`src/rtl/ls_wb_stage.sv`:
```
`default_nettype none
// ============================================================================
// Module      : ls_wb_stage
// Description : Load/store writeback stage. Accepts one op per cycle from EX,
//               waits for the memory response on loads, formats load data
//               (RV64 LB/LH/LW/LD and unsigned variants) and presents a
//               one-cycle registered commit to the register file.
//               Optional feature macro: LS_WB_FWD_EN adds fwd_valid/fwd_rd/
//               fwd_data forwarding ports mirroring the registered commit.
// Revision    : 1.0 - initial release
// ============================================================================
module ls_wb_stage (
  input  logic        clk,
  input  logic        rst_n,
  input  logic        EX_LS_valid,
  output logic        EX_LS_ready,
  input  logic [4:0]  EX_LS_rd,
  input  logic        EX_LS_dest_wen,
  input  logic        EX_LS_is_load,
  input  logic [2:0]  EX_LS_funct3,
  input  logic [2:0]  EX_LS_addr_low,
  input  logic [63:0] EX_LS_result,
  input  logic        mem_rvalid,
  input  logic [63:0] mem_rdata,
  output logic        LS_WB_reg_ls_valid,
  output logic [4:0]  LS_WB_reg_rd,
  output logic        LS_WB_reg_dest_wen,
  output logic [63:0] write_data
`ifdef LS_WB_FWD_EN
  ,
  output logic        fwd_valid,
  output logic [4:0]  fwd_rd,
  output logic [63:0] fwd_data
`endif
);

  typedef enum logic [1:0] {
    S_IDLE     = 2'd0,
    S_WAIT_MEM = 2'd1,
    S_COMMIT   = 2'd2
  } state_t;

  state_t      r_state;
  state_t      w_next;
  logic        w_accept;
  logic        w_mem_done;

  // Fields of an accepted load, held until its memory response arrives
  logic [4:0]  r_pend_rd;
  logic        r_pend_wen;
  logic [2:0]  r_pend_funct3;
  logic [2:0]  r_pend_addr;

  // Registered commit values; they hold between strobes
  logic [4:0]  r_wb_rd;
  logic        r_wb_wen;
  logic [63:0] r_wb_data;

  logic [7:0]  w_byte;
  logic [15:0] w_half;
  logic [31:0] w_word;
  logic [63:0] w_load_data;

  assign EX_LS_ready = (r_state != S_WAIT_MEM);
  assign w_accept    = EX_LS_valid & EX_LS_ready;
  // A response only counts while a load is actually outstanding
  assign w_mem_done  = (r_state == S_WAIT_MEM) & mem_rvalid;

  // State register
  always_ff @(posedge clk or negedge rst_n) begin
    if (!rst_n) r_state <= S_IDLE;
    else        r_state <= w_next;
  end

  // Next-state: COMMIT may chain straight into another op in the same cycle
  always_comb begin
    w_next = r_state;
    case (r_state)
      S_IDLE: begin
        if (w_accept) w_next = EX_LS_is_load ? S_WAIT_MEM : S_COMMIT;
      end
      S_WAIT_MEM: begin
        if (mem_rvalid) w_next = S_COMMIT;
      end
      S_COMMIT: begin
        if (w_accept) w_next = EX_LS_is_load ? S_WAIT_MEM : S_COMMIT;
        else          w_next = S_IDLE;
      end
      default: w_next = S_IDLE;
    endcase
  end

  // Capture the op fields needed later when the load response returns
  always_ff @(posedge clk or negedge rst_n) begin
    if (!rst_n) begin
      r_pend_rd     <= 5'd0;
      r_pend_wen    <= 1'b0;
      r_pend_funct3 <= 3'd0;
      r_pend_addr   <= 3'd0;
    end else if (w_accept) begin
      r_pend_rd     <= EX_LS_rd;
      r_pend_wen    <= EX_LS_dest_wen;
      r_pend_funct3 <= EX_LS_funct3;
      r_pend_addr   <= EX_LS_addr_low;
    end
  end

  // Lane selection ignores address bits below the access size
  assign w_byte = mem_rdata[{r_pend_addr, 3'b000} +: 8];
  assign w_half = mem_rdata[{r_pend_addr[2:1], 4'b0000} +: 16];
  assign w_word = mem_rdata[{r_pend_addr[2], 5'b00000} +: 32];

  // Sign/zero extension by funct3; the unused code 111 yields zero
  always_comb begin
    w_load_data = 64'd0;
    case (r_pend_funct3)
      3'b000:  w_load_data = {{56{w_byte[7]}}, w_byte};
      3'b100:  w_load_data = {56'd0, w_byte};
      3'b001:  w_load_data = {{48{w_half[15]}}, w_half};
      3'b101:  w_load_data = {48'd0, w_half};
      3'b010:  w_load_data = {{32{w_word[31]}}, w_word};
      3'b110:  w_load_data = {32'd0, w_word};
      3'b011:  w_load_data = mem_rdata;
      default: w_load_data = 64'd0;
    endcase
  end

  // Load the commit registers from either a non-load op or a load response
  always_ff @(posedge clk or negedge rst_n) begin
    if (!rst_n) begin
      r_wb_rd   <= 5'd0;
      r_wb_wen  <= 1'b0;
      r_wb_data <= 64'd0;
    end else if (w_mem_done) begin
      r_wb_rd   <= r_pend_rd;
      r_wb_wen  <= r_pend_wen;
      r_wb_data <= w_load_data;
    end else if (w_accept && !EX_LS_is_load) begin
      r_wb_rd   <= EX_LS_rd;
      r_wb_wen  <= EX_LS_dest_wen;
      r_wb_data <= EX_LS_result;
    end
  end

  assign LS_WB_reg_ls_valid = (r_state == S_COMMIT);
  assign LS_WB_reg_rd       = r_wb_rd;
  assign LS_WB_reg_dest_wen = r_wb_wen;
  assign write_data         = r_wb_data;

`ifdef LS_WB_FWD_EN
  assign fwd_valid = LS_WB_reg_ls_valid & r_wb_wen;
  assign fwd_rd    = r_wb_rd;
  assign fwd_data  = r_wb_data;
`endif

endmodule
`default_nettype wire

```
`config.mk`:
```
export PLATFORM = asap7
export DESIGN_NAME = ls_wb_stage
export DESIGN_NICKNAME = d
export VERILOG_FILES = /design/src/rtl/ls_wb_stage.sv
export SDC_FILE = /design/constraint.sdc
export NUM_CORES = 1
export LEC_CHECK = 0
export BUFFER_PORTS_ARGS = -buffer_cell BUFx2_ASAP7_75t_R
export CAP_MARGIN = 20
export CORE_MARGIN = 1
export CORE_UTILIZATION = 44
export CORNER = TC
export DETAILED_ROUTE_END_ITERATION = 8
export GPL_ROUTABILITY_DRIVEN = 0
export GPL_TIMING_DRIVEN = 0
export MAX_ROUTING_LAYER = M5
export PLACE_DENSITY = 0.82
export REMOVE_ABC_BUFFERS = 1
export SLEW_MARGIN = 20
export SYNTH_ARGS = -nofsm -noshare
export SYNTH_HDL_FRONTEND = slang
export SYNTH_SLANG_ARGS = --single-unit
```
`constraint.sdc`:
```
# times in ps, capacitances in fF
create_clock -name clk -period 330 [get_ports clk]
set_clock_uncertainty 20 [all_clocks]
set_input_delay 16.5 -clock clk [delete_from_list [all_inputs] [get_ports clk]]
set_output_delay 16.5 -clock clk [all_outputs]
set_load 5 [all_outputs]
```
======== After elaboration in Yosys (flattened, before gate mapping) ========
Cells that the tools add are included.
word-level totals
  bits in registers ....................... 84
  input port bits ......................... 145
  word-level logic and storage cells ...... 42
cells by class
  equal/unequal tests ..................... 11
  shifts and indexed selects .............. 3
  multiplexer cells ....................... 12
  bitwise logic cells ..................... 2
  reductions and logical operators ........ 6
operators with widths
  operator                                                                  count
  64-bit one-hot mux with 7 select lines                                    1
  64-bit 2-to-1 mux                                                         2
  64-bit by 7-bit indexed part select with 16-bit output                    1
  64-bit by 7-bit indexed part select with 32-bit output                    1
  64-bit by 7-bit indexed part select with 8-bit output                     1
  5-bit 2-to-1 mux                                                          2
  3-bit equality test (second input constant)                               3
  2-bit 2-to-1 mux                                                          4
  3-bit by 2-bit equality test with 1-bit output (second input constant)    2
  2-bit one-hot mux with 3 select lines                                     1
  2-bit inequality test (second input constant)                             2
  3-bit by 1-bit equality test with 1-bit output (second input constant)    1
  3-bit zero test                                                           1
  1-bit bitwise AND                                                         2
  2-bit by 1-bit equality test with 1-bit output (second input constant)    1
  2-bit equality test (second input constant)                               1
  2-bit zero test                                                           1
  1-bit 2-to-1 mux                                                          2
  2-bit by 1-bit inequality test with 1-bit output (second input constant)  1
  2-bit AND reduction                                                       1
  2-bit nonzero test                                                        1
  1-bit logical AND                                                         1
  1-bit zero test                                                           1

======== Longest topological paths before layout ========
Gate-level depths: netlist (run 1).
  word-level depth ........................ 5
  gate-level depth with buffers ........... 9
  depth with buffers taken out ............ 6

======== Worst setup path before layout (run 1) ========
OpenSTA, ideal clock, no wires.
  path type ............................... register to register
  start ................................... register r_pend_addr[2]
  end ..................................... register r_wb_data[35], in the netlist write_data[35]
  data arrival time ....................... 281.3 ps
  required time ........................... 291.1 ps
  slack ................................... 9.8 ps
  stages on the path, launching flop included .. 10
  buffers on the path ..................... 3
  period minus slack after synthesis ...... 320.2 ps
  cell sequence ........................... DFFASRHQNx1 > BUFx6f > AND2x4 > OA211x2 > AOI211x1 > AO31x2 > BUFx12f > BUFx12f > OA21x2 > AO21x2
between the ends
  word-level cells in the longest chain between the ends .. 3
ends and longest elaborated chain
  what                                                                            RTL line  source
  start, declared                                                                 52        logic [2:0] r_pend_addr;
  start signal, assigned                                                          104       r_pend_addr <= EX_LS_addr_low;
  64-bit by 7-bit indexed part select with 32-bit output (tied with other cells)  111       assign w_word = mem_rdata[{r_pend_addr[2], 5'b00000} +: 32];
  64-bit one-hot mux with 7 select lines *                                        116       case (r_pend_funct3)
  64-bit 2-to-1 mux *                                                             134       end else if (w_mem_done) begin
  end signal, assigned                                                            137       r_wb_data <= w_load_data;
  end signal, assigned                                                            141       r_wb_data <= EX_LS_result;
  end, declared                                                                   57        logic [63:0] r_wb_data;
Mark *: on every way between the ends. The rest lies on a longest branch, timed or not.
A chain may end at the register's enable or synchronous reset.

======== Worst setup path in the final report (run 1) ========
  start ................................... register r_pend_addr[2]
  end ..................................... register r_wb_data[49], in the netlist write_data[49]
The elaborated chain is that of the path after synthesis.

==> results of run 1 <==
## metal layers
metal,vias up,part of all wire
M1,3671,-
M2,5466,0.30
M3,1166,0.51
M4,178,0.15
M5,0,0.039
M6,0,0
M7,-,0
## cells by family (layout without fill, tap and decap cells)
| group | Yosys count | in the layout |
|---|---|---|
| AND/OR/NAND/NOR | 136 | 137 |
| other | 1 | 84 |
| buffers and inverters | 149 | 700 |
| flip-flops | 84 | 84 |
| AO/OA/AOI/OAI | 333 | 340 |
## final cells by class
type	count	area [um2]
timing repair inverter	1	0.08748
clock inverter	7	1.327
timing repair buffer	594	47.22
multi-input combinational	477	49.69
inverter	89	4.184
sequential	84	31.84
tap	104	3.033
fill	805	56.66
tie	84	3.674
clock buffer	9	0.9185
## sequential cells by signal, summed over array words and instances (netlist names)
signal,cells
write_data,64
LS_WB_reg_rd,5
r_pend_rd,5
r_pend_addr,3
r_pend_funct3,3
r_state,2
LS_WB_reg_dest_wen,1
r_pend_wen,1
## worst max-delay path: cells and delay by family, from the launching register on
kind / cells / cell delay (ps)
flip-flops: 1 / 79
AO/OA/AOI/OAI: 5 / 123
buffers and inverters: 3 / 84
AND/OR/NAND/NOR: 1 / 20
## path summary, 6_finish.rpt
kind | endpoint | slack [ps]
setup / recovery | write_data[49]$_DFFE_PN0P_ | -18
min in group asynchronous | write_data[27]$_DFFE_PN0P_ | 11
max in group asynchronous | write_data[10]$_DFFE_PN0P_ | 189
hold reg to reg | LS_WB_reg_rd[2]$_DFFE_PN0P_ | 39
hold / removal | write_data[0]$_DFFE_PN0P_ | 3
setup reg to reg | write_data[49]$_DFFE_PN0P_ | -18
## through the flow
step | cells | instance area [um2]
finish | 1449 | 142.0
global route | 1449 | 142.0
detailed placement | 1068 | 109.6
CTS | 1358 | 135.0
global placement | 1046 | 105.6
floorplan | 726 | 86.79
## cell usage after synthesis, drive strengths merged
cell type / count
AO222: 4
OR4: 3
OA33: 1
OA21: 54
TIEHI: 1
AND2: 55
AO22: 17
OA22: 4
OA211: 23
AO221: 29
AO31: 1
AO21: 179
OR2: 6
AND4: 3
BUF: 60
OR3: 10
NAND2: 32
DFFASRHQN: 84
AND3: 13
AO32: 4
AOI211: 1
INV: 89
OAI21: 2
NOR2: 14
AO211: 2
AOI21: 12
## power breakdown
group          leakage [nW]  switching, mW  internal [mW]  total [mW]
logic                   100          0.447          0.397       0.844
registers              14.9         0.0379          0.373       0.411
clock network          1.92          0.128         0.0628       0.191
total                   117          0.613          0.833        1.45
## repair_timing
item                       4_1_cts  5_1_grt
hold buffers                   227       81
hold endpoints to repair       168       60
setup buffers                   38       10
setup endpoints to repair       70       60
gates cloned                    10        1
pin swaps                       26       15
resized for setup               39        3
==> results.py, run 1 <==
metrics = {
    "setup_path": {
        "endpoint_kind": "register",
        "startpoint_type": "register",
        "cp_max_fo": 7,
        "crit_path_frequent_cell": "BUFx6f",
        "cpPeakStageDelay_ps": 79,
        "critPathKind": "reg2reg",
        "critPathLaunch": "r_pend_addr[2]$_DFFE_PN0P_",
        "slowest_stage": "DFFASRHQNx1",
        "crit_arrival_ps": 379,
        "crit_required_ps": 361,
        "reg2reg_depth": 9,
        "crit_chain": "BUFx6f, AND2x4, OA211x2, AOI211x1, BUFx3, AO31x2, BUFx6f, OA21x2, AO21x2",
        "timing.rr.start": "r_pend_addr[2]$_DFFE_PN0P_",
    },
    "die": {
        "boundaryPins": 217,
        "initial_core_util": 0.4452,
        "die_w_um": 16.18,
        "die_area_um2": 261.7,
        "core_area_um2": 198.6,
        "die_y_um": 16.18,
        "rows": 52,
    },
    "timing": {
        "setup_violations": 58,
        "layout_setup_ws_ps": -18.16,
        "slew_headroom": 0.5737,
        "fin_setup_tns_ps": -571.5,
        "tightest_slew_ps": 136.4,
        "post-route-period-util": 1.055,
        "hold_viol": 0,
        "rsz0062_at_grt": "yes",
        "fin_crit_ps": 348.2,
        "hold_slack_ps": 3.200,
        "final_max_slew_viol_count": 0,
        "timing.fmax_ghz": 2.872,
    },
    "placed_design": {
        "dp_slack_ps": -197.4,
        "io_buffers": 216,
        "dp_hpwl_mm": 1.830,
    },
    "synth": {
        "synth_comb_area_leader": "compound AO/OA/AOI/OAI gates",
        "ys_seq_elements": 84,
        "ys_warn_count": 1,
        "synth_compound_area_frac": 0.3985,
        "synth_area_leaders": "DFFASRHQNx1, AO21x1, OA21x2",
        "yosysUniqueCellTypes": 34,
        "synthAdderAreaFrac": 0,
        "yosys.area.top_type": "DFFASRHQNx1",
        "syn_area_um2": 88.43,
        "synthXorXnorAreaFrac": 0,
        "syn_avg_cell_area_um2": 0.1258,
        "synth_top_area_share": 0.3601,
        "syn_inst": 703,
        "ys_seq_area_frac": 0.3601,
        "synth_simple_gate_area_share": 0.1369,
    },
    "worst_hold_path": {
        "hp-class": "in2reg",
        "min_from": "EX_LS_result[0]",
        "hold_path_depth": 5,
    },
    "global_route": {
        "gr-total-overflow": 0,
        "m4_usage": 0.04781,
        "track_usage": 0.1898,
        "grt_max_degree": 37,
        "grt_pass1_vias": 9103,
        "grtUsagem3": 0.3080,
        "grt_pass1_wl_mm": 4.806,
        "busiest_layer": "M2",
        "use_m2": 0.3143,
    },
    "cts": {
        "clk_latency_ps": 68,
        "root_buffer": "BUFx4",
        "cts_tree": "done",
        "clock_sinks": 84,
        "clk_pin_slew_ps": 32,
        "cts.path.max_buffers": 2,
        "numCtsBuffers": 9,
        "cts_htree_levels": 3,
    },
    "final_layout": {
        "antennaDiodeCount": 0,
        "drive_above_1_share": 0.6089,
        "layout_commonest_cell": "BUFx2",
        "final_nets": 1485,
        "final_cell_mix": "BUFx2, AO21x1, DFFASRHQNx1, TIEHIx1, INVx1",
        "layout-area-overhead-vs-synth_pct": 60.56,
        "post-route-util": 0.7148,
    },
    "power": {
        "ir_drop_mv": 3.334,
        "total_power_mw": 1.446,
        "leakagePower_nw": 116.9,
        "p_per_area_mw_per_mm2": 10190,
    },
    "drt": {
        "vias": 10480,
        "wl_per_cell_um": 2.396,
        "drt_wl_total_mm": 3.472,
        "routed_via_density": 7.233,
        "wl_m2_mm": 1.034,
        "post-route-drc-count": 0,
        "m3_wirelength_mm": 1.777,
        "dr.pass1.iters": 4,
        "drt_iter0_markers": 370,
        "route.m4.wl_um": 524,
        "ant_nets": 0,
    },
    "run_status": {
        "violations": "negative setup slack",
        "outcome": "finished, violations left",
    },
    "flow_run": {
        "drv_cap": 0,
    },
}
(Power assumes the default switching activity.)
==> run 2, diff against run 1 <==
--- a/config.mk
+++ b/config.mk
@@ -8,13 +8,13 @@
 export BUFFER_PORTS_ARGS = -buffer_cell BUFx2_ASAP7_75t_R
 export CAP_MARGIN = 20
 export CORE_MARGIN = 1
-export CORE_UTILIZATION = 44
+export CORE_UTILIZATION = 48
 export CORNER = TC
 export DETAILED_ROUTE_END_ITERATION = 8
 export GPL_ROUTABILITY_DRIVEN = 0
 export GPL_TIMING_DRIVEN = 0
 export MAX_ROUTING_LAYER = M5
-export PLACE_DENSITY = 0.82
+export PLACE_DENSITY = 0.87
 export REMOVE_ABC_BUFFERS = 1
 export SLEW_MARGIN = 20
 export SYNTH_ARGS = -nofsm -noshare
==> results.py, run 2 (synthesis gave the netlist of run 1 again) <==
metrics = {
    "run_status": {
        "outcome": "finished, violations left",
        "violations": "negative setup slack",
    },
    "timing": {
        "rsz0062_at_grt": "yes",
        "final_max_slew_viol_count": 0,
        "slew_headroom": 0.5760,
        "setup_violations": 61,
        "post-route-period-util": 1.100,
        "hold_viol": 0,
        "timing.fmax_ghz": 2.756,
        "tightest_slew_ps": 135.7,
        "fin_crit_ps": 362.9,
        "layout_setup_ws_ps": -32.89,
        "hold_slack_ps": 2.706,
    },
    "cts": {
        "cts_htree_levels": 3,
        "clock_sinks": 84,
        "numCtsBuffers": 9,
        "clk_latency_ps": 69,
        "cts.path.max_buffers": 2,
        "clk_pin_slew_ps": 33,
        "cts_tree": "done",
        "root_buffer": "BUFx4",
    },
    "global_route": {
        "grt_max_degree": 37,
        "grt_pass1_vias": 9292,
        "track_usage": 0.2181,
        "grt_pass1_wl_mm": 5.058,
        "gr-total-overflow": 0,
    },
    "drt": {
        "wl_m2_mm": 1.041,
        "routed_via_density": 7.568,
        "drt_wl_total_mm": 3.980,
        "dr.pass1.iters": 4,
        "vias": 10940,
        "m3_wirelength_mm": 1.973,
        "ant_nets": 0,
        "drt_iter0_markers": 441,
        "route.m4.wl_um": 669,
        "post-route-drc-count": 0,
        "wl_per_cell_um": 2.752,
    },
    "placed_design": {
        "placedInstanceArea_um2": 109.1,
        "post-place-cells": 1060,
        "dp_slack_ps": -203.6,
        "io_buffers": 216,
        "dp_hpwl_mm": 1.790,
    },
    "power": {
        "ir_drop_mv": 3.636,
        "p_per_area_mw_per_mm2": 10400,
        "leakagePower_nw": 117.3,
    },
    "final_layout": {
        "largest_register_ffs": 64,
        "layout_commonest_cell": "BUFx2",
        "regArea_um2": 31.84,
        "drive_above_1_share": 0.6105,
        "final_cells": 1446,
        "layout-area-overhead-vs-synth_pct": 61.27,
        "final_cell_mix": "BUFx2, AO21x1, DFFASRHQNx1, TIEHIx1, INVx1",
        "fillCellCount": 614,
        "antennaDiodeCount": 0,
        "multi_input_comb_area_um2": 50.07,
        "final_nets": 1488,
        "post-route-util": 0.7984,
        "design_area_um2": 142.6,
    },
    "setup_path": {
        "cpPeakStageDelay_ps": 73,
        "startpoint_type": "register",
        "crit_arrival_ps": 396,
        "critPathKind": "reg2reg",
        "cp_max_fo": 8,
        "crit_required_ps": 363,
        "endpoint_kind": "register",
        "slowest_stage": "DFFASRHQNx1",
        "crit_chain": "BUFx6f, BUFx12f, INVx11, AO21x1, AO221x2, AO31x2, AO221x1, AO22x2",
    },
    "die": {
        "die_y_um": 15.57,
        "rows": 49,
        "core_area_um2": 178.6,
        "boundaryPins": 217,
        "die_w_um": 15.57,
        "die_area_um2": 242.5,
        "initial_core_util": 0.4951,
    },
    "worst_hold_path": {
        "hp-class": "in2reg",
    },
    "flow_run": {
        "drv_cap": 0,
    },
}
[run 2: path summary, 6_finish.rpt]
kind	start	end	slack (ps)	cells past startpoint
worst max-delay path	r_pend_addr[2]$_DFFE_PN0P_	write_data[31]$_DFFE_PN0P_	-33	8
worst min-delay path	EX_LS_result[12]	write_data[12]$_DFFE_PN0P_	3	5
worst max register to register	r_pend_addr[2]$_DFFE_PN0P_	write_data[31]$_DFFE_PN0P_	-33	8
worst min register to register	r_pend_rd[0]$_DFFE_PN0P_	LS_WB_reg_rd[0]$_DFFE_PN0P_	40	1
max in group asynchronous	rst_n	write_data[9]$_DFFE_PN0P_	201	7
min in group asynchronous	rst_n	write_data[38]$_DFFE_PN0P_	7	6
[run 2: per-layer routing]
metal | share of wire | track usage | vias to the layer above
M6 | 0 | - | 0
M7 | 0 | - | -
M2 | 0.26 | 0.3530 | 5513
M4 | 0.17 | 0.05432 | 282
M5 | 0.074 | 0.05677 | 0
M1 | - | - | 3682
M3 | 0.50 | 0.3516 | 1466
[run 2: worst max-delay path, delay by kind of cell (launching register included)]
| family | cells | cell delay, ps |
|---|---|---|
| compound gates | 5 | 188 |
| flops | 1 | 73 |
| buf+inv | 3 | 56 |
[run 2: power by group]
part,leakage [nW],internal (mW),total [mW],switching (mW)
registers,14.9,0.373,0.413,0.0404
logic,100,0.397,0.865,0.467
clock network,2.14,0.0662,0.205,0.139
[run 2: stage by stage]
step	TNS (ps)	power, mW
floorplan	-18134	0.9099
global placement	-28691	1.088
detailed placement	-12167	1.105
CTS	-527.4	1.403
global route	-1374	1.510
finish	-1223	1.483
[run 2: cell type report]
type / count / share of cell area
Clock buffer: 9 / 0.006441
Tie cell: 84 / 0.02576
Multi-Input combinational cell: 479 / 0.3511
Inverter: 89 / 0.02914
Sequential cell: 84 / 0.2233
Timing Repair Buffer: 595 / 0.3333
Timing Repair inverter: 1 / 0.0006134
Clock inverter: 7 / 0.01033
Tap cell: 98 / 0.02004
[run 2: timing repair]
item / CTS / global route
gates cloned: 11 / 5
hold buffers: 225 / 89
setup buffers: 31 / 10
gates resized for setup: 33 / 8
setup endpoints to repair: 70 / 63
pin swaps: 49 / 27
hold endpoints to repair: 168 / 59
